[src/rtl/hack_rom_loader.sv]
// Converts the hps_io ioctl byte stream into Hack ROM word writes, zero-fills the rest of ROM and holds the CPU in reset.
// Writes land one cycle after ioctl_wr; ioctl_wait stalls hps_io only while filling. Checksum port: HACK_LOADER_CHECKSUM_EN.
module hack_rom_loader #(
    parameter int          ROM_WORDS   = 32768,
    parameter int          HOLD_CYCLES = 16,
    parameter int          SWAP_BYTES  = 1,
    parameter logic [15:0] FILL_WORD   = 16'h0000
) (
    input  logic        clk_sys,
    input  logic        reset_n,
    input  logic        ioctl_download,
    input  logic        ioctl_wr,
    input  logic [24:0] ioctl_addr,
    input  logic [15:0] ioctl_dout,
    output logic        ioctl_wait,
    output logic        rom_we,
    output logic [14:0] rom_addr,
    output logic [15:0] rom_din,
    output logic        cpu_reset,
    output logic        load_done,
    output logic        overflow,
    output logic [15:0] word_count
`ifdef HACK_LOADER_CHECKSUM_EN
    ,
    output logic [15:0] checksum
`endif
);

    typedef enum logic [1:0] {
        ST_HOLD,
        ST_IDLE,
        ST_LOAD,
        ST_FILL
    } state_t;

    localparam logic [15:0] ROM_LIMIT = 16'(ROM_WORDS);
    localparam logic [15:0] HOLD_LAST = 16'(HOLD_CYCLES - 1);

    state_t      state_q, state_d;
    logic [15:0] hold_cnt_q, hold_cnt_d;
    logic [15:0] fill_ptr_q, fill_ptr_d;
    logic        dl_prev_q;
    logic        loaded_q, loaded_d;
    logic        rom_we_q, rom_we_d;
    logic [14:0] rom_addr_q, rom_addr_d;
    logic [15:0] rom_din_q, rom_din_d;
    logic        load_done_q, load_done_d;
    logic        overflow_q, overflow_d;
    logic [15:0] word_count_q, word_count_d;
`ifdef HACK_LOADER_CHECKSUM_EN
    logic [15:0] checksum_q, checksum_d;
`endif

    logic        dl_rise;
    logic        dl_fall;
    logic [14:0] wr_word;
    logic        wr_in_range;
    logic [15:0] wr_end;
    logic [15:0] wr_data;
    logic        fill_last;
    logic        unused_addr_lsb;

    assign dl_rise     = ioctl_download & ~dl_prev_q;
    assign dl_fall     = ~ioctl_download & dl_prev_q;
    assign wr_word     = ioctl_addr[15:1];
    assign wr_in_range = (ioctl_addr[24:16] == 9'd0) && ({1'b0, wr_word} < ROM_LIMIT);
    assign wr_end      = {1'b0, wr_word} + 16'd1;
    assign wr_data     = (SWAP_BYTES != 0) ? {ioctl_dout[7:0], ioctl_dout[15:8]} : ioctl_dout;
    assign fill_last   = (fill_ptr_q + 16'd1) == ROM_LIMIT;
    // Byte lane select is meaningless for a 16-bit word stream.
    assign unused_addr_lsb = ioctl_addr[0];

    always_comb begin
        state_d      = state_q;
        hold_cnt_d   = hold_cnt_q;
        fill_ptr_d   = fill_ptr_q;
        loaded_d     = loaded_q;
        rom_we_d     = 1'b0;
        rom_addr_d   = rom_addr_q;
        rom_din_d    = rom_din_q;
        load_done_d  = load_done_q;
        overflow_d   = overflow_q;
        word_count_d = word_count_q;
`ifdef HACK_LOADER_CHECKSUM_EN
        checksum_d   = checksum_q;
`endif
        if (dl_rise) begin
            // A new download aborts whatever is running; an in-flight fill write still retires.
            state_d      = ST_LOAD;
            hold_cnt_d   = 16'd0;
            loaded_d     = 1'b0;
            load_done_d  = 1'b0;
            overflow_d   = 1'b0;
            word_count_d = 16'd0;
`ifdef HACK_LOADER_CHECKSUM_EN
            checksum_d   = 16'd0;
`endif
        end else begin
            unique case (state_q)
                ST_HOLD: begin
                    if (hold_cnt_q == HOLD_LAST) begin
                        state_d    = ST_IDLE;
                        hold_cnt_d = 16'd0;
                        loaded_d   = 1'b0;
                        if (loaded_q) begin
                            load_done_d = 1'b1;
                        end
                    end else begin
                        hold_cnt_d = hold_cnt_q + 16'd1;
                    end
                end
                ST_IDLE: begin
                    state_d = ST_IDLE;
                end
                ST_LOAD: begin
                    if (ioctl_wr) begin
                        if (wr_in_range) begin
                            rom_we_d   = 1'b1;
                            rom_addr_d = wr_word;
                            rom_din_d  = wr_data;
                            if (wr_end > word_count_q) begin
                                word_count_d = wr_end;
                            end
`ifdef HACK_LOADER_CHECKSUM_EN
                            checksum_d = checksum_q + wr_data;
`endif
                        end else begin
                            overflow_d = 1'b1;
                        end
                    end
                    // Fill starts after any write accepted on the falling-edge cycle.
                    if (dl_fall) begin
                        state_d    = ST_FILL;
                        fill_ptr_d = word_count_d;
                    end
                end
                ST_FILL: begin
                    if (fill_ptr_q < ROM_LIMIT) begin
                        rom_we_d   = 1'b1;
                        rom_addr_d = fill_ptr_q[14:0];
                        rom_din_d  = FILL_WORD;
                        fill_ptr_d = fill_ptr_q + 16'd1;
                        if (fill_last) begin
                            state_d    = ST_HOLD;
                            hold_cnt_d = 16'd0;
                            loaded_d   = 1'b1;
                        end
                    end else begin
                        state_d    = ST_HOLD;
                        hold_cnt_d = 16'd0;
                        loaded_d   = 1'b1;
                    end
                end
                default: begin
                    state_d = ST_HOLD;
                end
            endcase
        end
    end

    always_ff @(posedge clk_sys or negedge reset_n) begin
        if (!reset_n) begin
            state_q      <= ST_HOLD;
            hold_cnt_q   <= 16'd0;
            fill_ptr_q   <= 16'd0;
            dl_prev_q    <= 1'b0;
            loaded_q     <= 1'b0;
            rom_we_q     <= 1'b0;
            rom_addr_q   <= 15'd0;
            rom_din_q    <= 16'd0;
            load_done_q  <= 1'b0;
            overflow_q   <= 1'b0;
            word_count_q <= 16'd0;
`ifdef HACK_LOADER_CHECKSUM_EN
            checksum_q   <= 16'd0;
`endif
        end else begin
            state_q      <= state_d;
            hold_cnt_q   <= hold_cnt_d;
            fill_ptr_q   <= fill_ptr_d;
            dl_prev_q    <= ioctl_download;
            loaded_q     <= loaded_d;
            rom_we_q     <= rom_we_d;
            rom_addr_q   <= rom_addr_d;
            rom_din_q    <= rom_din_d;
            load_done_q  <= load_done_d;
            overflow_q   <= overflow_d;
            word_count_q <= word_count_d;
`ifdef HACK_LOADER_CHECKSUM_EN
            checksum_q   <= checksum_d;
`endif
        end
    end

    assign ioctl_wait = (state_q == ST_FILL);
    assign cpu_reset  = (state_q != ST_IDLE);
    assign rom_we     = rom_we_q;
    assign rom_addr   = rom_addr_q;
    assign rom_din    = rom_din_q;
    assign load_done  = load_done_q;
    assign overflow   = overflow_q;
    assign word_count = word_count_q;
`ifdef HACK_LOADER_CHECKSUM_EN
    assign checksum   = checksum_q;
`endif

endmodule
[config.mk]
export PLATFORM = asap7
export DESIGN_NAME = hack_rom_loader
export DESIGN_NICKNAME = d
export VERILOG_FILES = /design/src/rtl/hack_rom_loader.sv
export SDC_FILE = /design/constraint.sdc
export NUM_CORES = 1
export LEC_CHECK = 0
export ABC_AREA = 1
export BUFFER_PORTS_ARGS = -buffer_cell BUFx2_ASAP7_75t_R
export CAP_MARGIN = 20
export CORE_AREA = 0.5 0.5 13.8 14
export CORNER = TC
export DETAILED_ROUTE_END_ITERATION = 8
export DIE_AREA = 0 0 14.3 14.5
export GPL_ROUTABILITY_DRIVEN = 1
export PLACE_DENSITY = 0.83
export SYNTH_ARGS = -nofsm -noshare
export SYNTH_HDL_FRONTEND = slang
export SYNTH_SLANG_ARGS = --single-unit
[constraint.sdc]
# times in ps, capacitances in fF
create_clock -name clk_sys -period 669 [get_ports clk_sys]
set_input_delay 133.8 -clock clk_sys [delete_from_list [all_inputs] [get_ports clk_sys]]
set_output_delay 133.8 -clock clk_sys [all_outputs]
set_load 0.5 [all_outputs]
==> metrics.yaml, run 1 <==
total_track_usage: 0.110
tritoncts: "built"
antennaDiodeCount: 0
num-nets-final: 980
timing.final.hold_violations: 0
irDropWorstVdd_uv: 2010
netlist_area_um2: 99.6
starting_drc_count_in_detailed_routing: 117
antenna_left: 0
setup_tns_ps: 0
worst-path-max-fanout: 16
synth-warning-count: 1
ys_seq_elements: 86
finClkSkew_ps: 5.74
global_route.peak_usage_layer: "M2"
crit-reg2reg-capture: "loaded_q"
report.final.setup_viol: 0
grt_start_max_net_pins: 57
grt_pass1_vias: 6361
total_power_w: 0.000571
min_delay_worst_endpoint: "hold_cnt_q[15]"
synth_sequential_area_ratio: 0.327
clockBufferDepth: 2
timing.hold.worst.start: "hold_cnt_q[15]"
number_of_rows_in_the_core_area: 49
die-width_um: 14.3
clk-insertion-delay-late_ps: 68
total_congestion_overflow_after_global_routing: 0
htreeDepth: 3
io_buffer_count: 95
placement.setup.worst_slack_ps: 74.1
via_count: 6956
synthesis.area_per_instance_um2: 0.129
cp.required_ps: 730
routed_wire_length_per_instance_um: 1.76
numPlacedInstances: 1022
grt_first_pass_wirelength_mm: 2.98
drt_first_pass_iters: 4
worst_ep_arrival_time_ps: 586
initial_utilization: 0.569
globalplace.congestion: 0.592
worst-r2r-cell-count: 15
totalWireLength_mm: 1.83
min_delay_path_depth: 1
die-area_um2: 207
dp.final_hpwl_mm: 1.42
synthCells: 772
cp-end-kind: "flip-flop"
power.static_leakage_nw: 80.3
timing.setup.critical_path_class: "input pin to flip-flop"
fill_cells: 991
cap_violations: 0
synth.lib_cells_used.distinct: 39
fin_crit_ps: 525
unrepaired_setup_endpoints_after_global_routing: "no"
max_slew.worst_pin.slew_ps: 243
die_h_um: 14.5
worst_hold_path_type: "flip-flop to flip-flop"
area_growth_pct: 13.2
clock_sink_count: 86
final_max_slew_viol_count: 0
vias_per_cell: 6.70
startpoint_type: "input pin"
cts-buffers-inserted: 9
final.period_utilization: 0.785
clock-root-buffer: "BUFx4_ASAP7_75t_R"
slew_headroom: 0.241
critical_path.reg2reg.startpoint: "fill_ptr_q[0]"
rrSetupSlack_ps: 168
post_cts.resized_instances: 0
route.detailed.drc: 0
cts_setup_buffers: 0
final_layout_size_suffix_gt1_frac: 0.226
clkSlewWorstSetupHoldPaths_ps: 33
gr-usage-m2: 0.271
postCtsHoldBufs: 0
gr-usage-m3: 0.215
design.core.area_um2: 175
outcome: "finished clean"
timing.final.ws_setup_ps: 144
instances_no_fill: 1038
max_clock_freq_mhz: 1900
global_route.usage.m4: 0.0253
powerDensity_nw_per_um2: 5060
floorplan.io_pins: 97
[cells by family after synthesis]
kind of cell	count (synthesis)	synth area share
other	1	0.000439
XOR/XNOR	37	0.0597
AO/OA/AOI/OAI	205	0.223
adder cells (fa/ha/maj)	1	0.00132
flip-flops	86	0.327
AND/OR/NAND/NOR	283	0.302
buffers and inverters	159	0.0868
[worst max path at each step]
stage	from	endpoint	cells past startpoint	slack, ps
4_1_cts	ioctl_addr[1]	fill_ptr_q[0]	15	146
2_1_floorplan	ioctl_addr[1]	word_count[0]	15	156
6_report	ioctl_addr[1]	fill_ptr_q[0]	15	144
5_1_grt	ioctl_addr[1]	fill_ptr_q[0]	15	127
3_5_place_dp	ioctl_addr[1]	fill_ptr_q[0]	15	74
3_3_place_gp	ioctl_addr[1]	fill_ptr_q[0]	15	79
[power by group]
| part | switching [W] | internal, W | total [W] | leakage [nW] |
|---|---|---|---|---|
| clock | 0.0000656 | 0.0000329 | 0.0000985 | 2.25 |
| combinational | 0.000160 | 0.000118 | 0.000278 | 64.8 |
| sequential | 0.0000245 | 0.000170 | 0.000195 | 13.2 |
| total | 0.000250 | 0.000321 | 0.000571 | 80.3 |
[routing by layer]
| layer | routed length [µm] | vias up |
|---|---|---|
| M7 | 0 | - |
| M6 | 0 | 0 |
| M5 | 52 | 0 |
| M4 | 207 | 59 |
| M3 | 890 | 422 |
| M2 | 680 | 3774 |
| M1 | - | 2701 |
[layout make-up]
cell class              instances  area, µm²  share of cell area
clock inverters                 7       1.25              0.0111
tie cells                      86       3.76              0.0333
flip-flops and latches         86       32.6               0.289
clock buffers                   9      0.919             0.00814
repair buffers                100       7.48              0.0663
well taps                      98       2.86              0.0253
multi-input cells             526       58.3               0.517
inverters                     126       5.58              0.0495
[cells in the mapped netlist]
master / n / area share
TIEHIx1_ASAP7_75t_R: 1 / 0.00044
OR4x1_ASAP7_75t_R: 4 / 0.0041
NAND3x2_ASAP7_75t_R: 10 / 0.029
NOR2x2_ASAP7_75t_R: 7 / 0.010
DFFASRHQNx1_ASAP7_75t_R: 86 / 0.33
OR3x2_ASAP7_75t_R: 1 / 0.0010
AND3x1_ASAP7_75t_R: 22 / 0.019
MAJx2_ASAP7_75t_R: 1 / 0.0013
NOR2x1_ASAP7_75t_R: 70 / 0.061
AOI211x1_ASAP7_75t_R: 2 / 0.0035
OA211x2_ASAP7_75t_R: 1 / 0.0012
BUFx3_ASAP7_75t_R: 1 / 0.00088
NAND3x1_ASAP7_75t_R: 20 / 0.032
AND4x1_ASAP7_75t_R: 5 / 0.0051
AND5x1_ASAP7_75t_R: 1 / 0.0012
OR3x1_ASAP7_75t_R: 6 / 0.0053
INVx2_ASAP7_75t_R: 5 / 0.0029
BUFx12f_ASAP7_75t_R: 2 / 0.0053
OAI21x1_ASAP7_75t_R: 74 / 0.087
BUFx2_ASAP7_75t_R: 26 / 0.019
XNOR2x2_ASAP7_75t_R: 2 / 0.0032
NAND2x2_ASAP7_75t_R: 8 / 0.012
XOR2x2_ASAP7_75t_R: 34 / 0.055
BUFx6f_ASAP7_75t_R: 3 / 0.0044
OAI22x1_ASAP7_75t_R: 1 / 0.0015
AND2x2_ASAP7_75t_R: 20 / 0.018
XOR2x1_ASAP7_75t_R: 1 / 0.0018
INVx1_ASAP7_75t_R: 121 / 0.053
AOI21x1_ASAP7_75t_R: 42 / 0.049
AO21x1_ASAP7_75t_R: 68 / 0.060
OR2x2_ASAP7_75t_R: 1 / 0.00088
BUFx4f_ASAP7_75t_R: 1 / 0.0012
AO22x1_ASAP7_75t_R: 11 / 0.014
NOR3x1_ASAP7_75t_R: 9 / 0.014
AND2x6_ASAP7_75t_R: 1 / 0.0018
OA21x2_ASAP7_75t_R: 4 / 0.0041
AO221x1_ASAP7_75t_R: 1 / 0.0015
NAND2x1_ASAP7_75t_R: 98 / 0.086
AO32x1_ASAP7_75t_R: 1 / 0.0012
[layout by cell type, fill, tap and decap left out, types with 5 or more instances in the layout]
master,synthesis,layout
AND2x2_ASAP7_75t_R,20,20
AND3x1_ASAP7_75t_R,22,22
AND4x1_ASAP7_75t_R,5,5
AO21x1_ASAP7_75t_R,68,67
AO22x1_ASAP7_75t_R,11,11
AOI21x1_ASAP7_75t_R,42,42
BUFx2_ASAP7_75t_R,26,95
BUFx4_ASAP7_75t_R,0,9
DFFASRHQNx1_ASAP7_75t_R,86,86
INVx1_ASAP7_75t_R,121,121
INVx2_ASAP7_75t_R,5,5
NAND2x1_ASAP7_75t_R,98,98
NAND2x2_ASAP7_75t_R,8,8
NAND3x1_ASAP7_75t_R,20,20
NAND3x2_ASAP7_75t_R,10,10
NOR2x1_ASAP7_75t_R,70,70
NOR2x2_ASAP7_75t_R,7,7
NOR3x1_ASAP7_75t_R,9,9
OAI21x1_ASAP7_75t_R,74,74
OR3x1_ASAP7_75t_R,6,6
TIEHIx1_ASAP7_75t_R,1,86
XOR2x2_ASAP7_75t_R,34,34
[critical path, stage by stage]
cell	delay, ps
BUFx2_ASAP7_75t_R	27
NAND2x2_ASAP7_75t_R	25
NOR2x2_ASAP7_75t_R	27
NAND2x1_ASAP7_75t_R	34
NAND2x1_ASAP7_75t_R	26
NAND2x2_ASAP7_75t_R	25
NOR2x1_ASAP7_75t_R	19
NOR2x1_ASAP7_75t_R	21
NAND3x1_ASAP7_75t_R	22
NOR3x1_ASAP7_75t_R	22
INVx1_ASAP7_75t_R	13
OAI21x1_ASAP7_75t_R	92
NOR3x1_ASAP7_75t_R	58
OAI21x1_ASAP7_75t_R	24
AOI21x1_ASAP7_75t_R	13
[registers in the layout (all words and copies together), names as in the netlist]
name	count
dl_prev_q	1
fill_ptr_q	16
hold_cnt_q	16
load_done	1
loaded_q	1
overflow	1
rom_addr	15
rom_din	16
rom_we	1
state_q	2
word_count	16
[through the flow]
step / utilization / instance area [µm²] / hold WS (ps)
after floorplan: - / 103 / 57.7
after global placement: 0.632 / 111 / 60.9
after detailed placement: 0.632 / 111 / 60.9
after CTS: 0.644 / 113 / 59.7
after global routing: 0.644 / 113 / 61.4
final: 0.644 / 113 / 59.4
(Power assumes the default switching activity.)
==> run 2: changes to the inputs <==
- CORE_AREA: 0.5 0.5 13.8 14 -> 0.5 0.5 14.2 14.4
- DIE_AREA: 0 0 14.3 14.5 -> 0 0 14.7 14.9
- PLACE_DENSITY: 0.83 -> 0.82
- clock period: 669 -> 480 ps (I/O delays scaled with it)
==> metrics.yaml, run 2 (same netlist as run 1, synthesis figures left out) <==
area_growth_pct: 19.1
max_clock_freq_mhz: 2220
number_of_rows_in_the_core_area: 51
die-area_um2: 219
fill_cells: 985
cts-buffers-inserted: 9
startpoint_type: "flip-flop"
final_layout_size_suffix_gt1_frac: 0.271
die-width_um: 14.7
timing.setup.critical_path_class: "flip-flop to flip-flop"
slew_headroom: 0.332
worst_hold_path_type: "input pin to flip-flop"
fin_crit_ps: 450
worst-path-max-fanout: 5
num-nets-final: 1038
vias_per_cell: 6.50
routed_wire_length_per_instance_um: 1.75
total_congestion_overflow_after_global_routing: 0
fin_hold_ws_ps: 30.0
antennaDiodeCount: 0
starting_drc_count_in_detailed_routing: 116
finClkSkew_ps: 5.58
via_count: 7149
floorplan.io_pins: 97
clkSlewWorstSetupHoldPaths_ps: 29
grt_pass1_vias: 6626
clock-root-buffer: "BUFx4_ASAP7_75t_R"
placement.setup.worst_slack_ps: -11.3
power.static_leakage_nw: 89.1
clockBufferDepth: 2
clock_sink_count: 86
cts_setup_buffers: 0
final.period_utilization: 0.937
cp-end-kind: "flip-flop"
post_cts.resized_instances: 0
io_buffer_count: 95
globalplace.congestion: 0.580
irDropWorstVdd_uv: 3030
total_track_usage: 0.110
drt_first_pass_iters: 4
totalWireLength_mm: 1.93
max_slew.worst_pin.slew_ps: 214
grt_first_pass_wirelength_mm: 3.12
timing.final.hold_violations: 0
antenna_left: 0
final_max_slew_viol_count: 0
route.detailed.drc: 0
dp.final_hpwl_mm: 1.55
postCtsHoldBufs: 0
outcome: "finished clean"
timing.final.ws_setup_ps: 30.3
initial_utilization: 0.532
worst_ep_arrival_time_ps: 500
cap_violations: 0
layout.cells.most_common_list: "INVx1_ASAP7_75t_R (121), NAND2x1_ASAP7_75t_R (98), BUFx2_ASAP7_75t_R (95), DFFASRHQNx1_ASAP7_75t_R (86), TIEHIx1_ASAP7_75t_R (86)"
design.core.area_um2: 187
mostFrequentLayoutCell: "INVx1_ASAP7_75t_R"
tritoncts: "built"
htreeDepth: 3
clk-insertion-delay-late_ps: 68
die_h_um: 14.9
unrepaired_setup_endpoints_after_global_routing: "no"
cp.required_ps: 531
report.final.setup_viol: 0
grt_start_max_net_pins: 58
powerDensity_nw_per_um2: 6820
## run 2: metal layers
layer	GRT usage	wire length, µm
M7	0	0
M2	0.276	730
M5	0.0303	55
M4	0.0171	191
M6	0	0
M3	0.215	952
## run 2: power breakdown
| part | switching, W | total [W] | internal, W |
|---|---|---|---|
| logic | 0.000227 | 0.000404 | 0.000177 |
| clock network | 0.0000892 | 0.000133 | 0.0000441 |
| registers | 0.0000348 | 0.000272 | 0.000237 |
| total | 0.000351 | 0.000810 | 0.000458 |
## run 2: final cells by class
cell class / count / area, µm² / share of cell area
multi-input cells: 526 / 58.3 / 0.492
flip-flops and latches: 86 / 32.6 / 0.275
repair buffers: 158 / 13.1 / 0.110
inverters: 126 / 5.58 / 0.0471
tie cells: 86 / 3.76 / 0.0317
well taps: 102 / 2.97 / 0.0251
clock inverters: 7 / 1.40 / 0.0118
clock buffers: 9 / 0.919 / 0.00774
## run 2: path summary, 6_finish.rpt
kind / startpoint / slack [ps] / endpoint / depth (start not counted)
min in group asynchronous: reset_n / 41 / rom_din[6] / 1
worst min register to register: hold_cnt_q[15] / 59 / hold_cnt_q[15] / 1
worst max-delay path: fill_ptr_q[0] / 30 / loaded_q / 15
max in group asynchronous: reset_n / 321 / word_count[5] / 2
worst min-delay path: ioctl_download / 30 / dl_prev_q / 1
worst max register to register: fill_ptr_q[0] / 30 / loaded_q / 15
## run 2: worst max-delay path, stage by stage, from the launching register on
cell	delay [ps]
DFFASRHQNx1_ASAP7_75t_R	78
NOR2x1_ASAP7_75t_R	27
NAND2x1_ASAP7_75t_R	22
NOR2x1_ASAP7_75t_R	19
NAND2x1_ASAP7_75t_R	20
NOR2x1_ASAP7_75t_R	17
AND2x2_ASAP7_75t_R	26
NAND2x1_ASAP7_75t_R	17
NOR2x1_ASAP7_75t_R	22
AND3x1_ASAP7_75t_R	34
NAND3x1_ASAP7_75t_R	29
OAI21x1_ASAP7_75t_R	24
NAND2x1_ASAP7_75t_R	24
INVx1_ASAP7_75t_R	29
AO21x1_ASAP7_75t_R	32
NAND2x1_ASAP7_75t_R	11
## run 2: per-stage QoR
| step | util | area, µm² | TNS, ps | power (W) | std cells |
|---|---|---|---|---|---|
| 6_report | 0.633 | 119 | 0 | 0.000810 | 1100 |
| 5_1_grt | 0.633 | 119 | 0 | 0.000844 | 1100 |
| 4_1_cts | 0.633 | 119 | 0 | 0.000813 | 1100 |
| 3_5_place_dp | 0.621 | 116 | -114 | 0.000682 | 1084 |
| 3_3_place_gp | 0.621 | 116 | -56.6 | 0.000676 | 1084 |
| 2_1_floorplan | - | 103 | 0 | 0.000586 | 857 |
==> run 3: changes to the inputs <==
- CTS_BUF_LIST: unset -> BUFx16f_ASAP7_75t_R
==> metrics.yaml, run 3 (same netlist as run 1, synthesis figures left out) <==
cap_violations: 0
cp-end-kind: "flip-flop"
final.period_utilization: 0.939
via_count: 7223
max_clock_freq_mhz: 2220
powerDensity_nw_per_um2: 7640
crit-reg2reg-capture: "loaded_q"
final_layout_size_suffix_gt1_frac: 0.271
clockBufferDepth: 2
total_internal_power_w: 0.000556
grt_start_max_net_pins: 58
share_of_the_core_filled_with_cells_in_the_final_layout: 0.644
slew_headroom: 0.328
p_comb_frac: 0.439
drt_first_pass_iters: 2
timing.setup.critical_path_class: "input pin to flip-flop"
power.static_leakage_nw: 92.6
io_buffer_count: 95
routed_wire_length_per_instance_um: 1.77
m3_wirelength_um: 965
fin_hold_ws_ps: 53.6
floorplan.io_pins: 97
worst_ep_arrival_time_ps: 469
die-width_um: 14.7
starting_drc_count_in_detailed_routing: 157
timing.final.hold_violations: 0
vias_per_cell: 6.57
area_growth_pct: 21.1
grt_first_pass_wirelength_mm: 3.15
timing.critical_path.buf_inv: 3
fin_crit_ps: 451
crit_chain: "BUFx2 > NAND2x1 > NOR3x1 > NAND2x1 > NAND2x2 > BUFx3 > XOR2x2 > NOR3x1 > AOI21x1 > OAI21x1 > NAND2x1 > NAND2x2 > BUFx6f > AOI21x1 > NOR2x1 > OAI21x1"
cts-buffers-inserted: 9
cp.required_ps: 498
htreeDepth: 3
min_delay_path_depth: 1
route.m4.wl_um: 212
min_delay_worst_endpoint: "dl_prev_q"
critPathMostFrequentCell: "NAND2x1_ASAP7_75t_R"
irDropWorstVdd_uv: 3010
antenna_left: 0
placement.setup.worst_slack_ps: -11.3
antennaDiodeCount: 0
m2Wirelength_um: 721
num-nets-final: 1038
total_congestion_overflow_after_global_routing: 0
setup_tns_ps: 0
timing.critical_path.slowest_cell_delay_ps: 43
number_of_rows_in_the_core_area: 51
initial_utilization: 0.532
globalplace.congestion: 0.580
clock-root-buffer: "BUFx16f_ASAP7_75t_R"
dp.final_hpwl_mm: 1.55
worst_hold_path_type: "input pin to flip-flop"
layout.cells.most_common_list: "INVx1_ASAP7_75t_R (121), NAND2x1_ASAP7_75t_R (98), BUFx2_ASAP7_75t_R (95), DFFASRHQNx1_ASAP7_75t_R (86), TIEHIx1_ASAP7_75t_R (86)"
report.final.setup_viol: 0
route.detailed.drc: 0
die-area_um2: 219
outcome: "finished clean"
seq_power_share: 0.298
design.core.area_um2: 187
max_slew.worst_pin.slew_ps: 215
totalWireLength_mm: 1.95
clk-insertion-delay-late_ps: 48
cpLargestDelayFamily: "simple AND/OR/NAND/NOR gates"
finClkSkew_ps: 3.84
critical-path-slowest-cell: "NOR3x1_ASAP7_75t_R"
clkSlewWorstSetupHoldPaths_ps: 13
post_cts.resized_instances: 0
timing.hold.worst.start: "ioctl_download"
final_area_um2: 121
die_h_um: 14.9
startpoint_type: "input pin"
placedInstanceArea_um2: 116
cts_setup_buffers: 0
clock_sink_count: 86
critical_path.reg2reg.startpoint: "fill_ptr_q[0]"
timing.final.ws_setup_ps: 29.2
tritoncts: "built"
rrSetupSlack_ps: 30
mostFrequentLayoutCell: "INVx1_ASAP7_75t_R"
grt_pass1_vias: 6656
postCtsHoldBufs: 0
share_clk_of_total_power: 0.262
power.share.switching: 0.397
worst-path-max-fanout: 8
unrepaired_setup_endpoints_after_global_routing: "no"
total_track_usage: 0.111
worst-r2r-cell-count: 15
power.switching_w: 0.000366
final_max_slew_viol_count: 0
[run 3: changes by cell type in the layout (fill, tap and decap cells not counted)]
cell	previous run	this run
BUFx16f_ASAP7_75t_R	0	9
BUFx4_ASAP7_75t_R	9	0
[run 3: area by class of cell]
class | instances | area [µm²]
flip-flops and latches | 86 | 32.6
well taps | 102 | 2.97
inverters | 126 | 5.58
fillers | 961 | 66.7
clock inverters | 7 | 1.40
repair buffers | 158 | 13.1
tie cells | 86 | 3.76
clock buffers | 9 | 2.89
multi-input cells | 526 | 58.3
[run 3: worst register-to-register path, stage delays in order, from the launching register on]
cell and delay [ps]:
DFFASRHQNx1_ASAP7_75t_R 73, NOR2x1_ASAP7_75t_R 27, NAND2x1_ASAP7_75t_R 22, NOR2x1_ASAP7_75t_R 19, NAND2x1_ASAP7_75t_R 20, NOR2x1_ASAP7_75t_R 17, AND2x2_ASAP7_75t_R 26, NAND2x1_ASAP7_75t_R 17
NOR2x1_ASAP7_75t_R 22, AND3x1_ASAP7_75t_R 34, NAND3x1_ASAP7_75t_R 30, OAI21x1_ASAP7_75t_R 25, NAND2x1_ASAP7_75t_R 24, INVx1_ASAP7_75t_R 29, AO21x1_ASAP7_75t_R 33, NAND2x1_ASAP7_75t_R 12
[run 3: worst max-delay path by stage]
stage | start | endpoint | slack, ps | cells after the start
6_report | ioctl_addr[4] | word_count[0] | 29 | 16
5_1_grt | fill_ptr_q[0] | loaded_q | 12 | 15
2_1_floorplan | ioctl_addr[1] | word_count[0] | 5 | 15
3_3_place_gp | ioctl_addr[4] | fill_ptr_q[3] | -9 | 16
4_1_cts | fill_ptr_q[0] | loaded_q | 30 | 15
3_5_place_dp | ioctl_addr[4] | fill_ptr_q[3] | -11 | 16
[run 3: power groups by stage]
stage | sequential, W | combinational (W) | clock (W)
after floorplan | 0.000273 | 0.000313 | 0
after global placement | 0.000277 | 0.000399 | 0
after detailed placement | 0.000278 | 0.000403 | 0
after CTS | 0.000275 | 0.000405 | 0.000244
after global routing | 0.000278 | 0.000427 | 0.000251
final | 0.000275 | 0.000405 | 0.000242
[run 3: routing by layer]
| layer | share of wire | GRT usage | vias to the layer above |
|---|---|---|---|
| M4 | 0.11 | 0.0199 | 63 |
| M5 | 0.027 | 0.0290 | 0 |
| M2 | 0.37 | 0.277 | 3953 |
| M7 | 0 | 0 | - |
| M6 | 0 | 0 | 0 |
| M3 | 0.49 | 0.217 | 388 |
| M1 | - | - | 2819 |
[run 3: stage by stage]
step | power, W | cells
after CTS | 0.000924 | 1100
after floorplan | 0.000586 | 857
after detailed placement | 0.000682 | 1084
after global routing | 0.000956 | 1100
after global placement | 0.000676 | 1084
final | 0.000921 | 1100
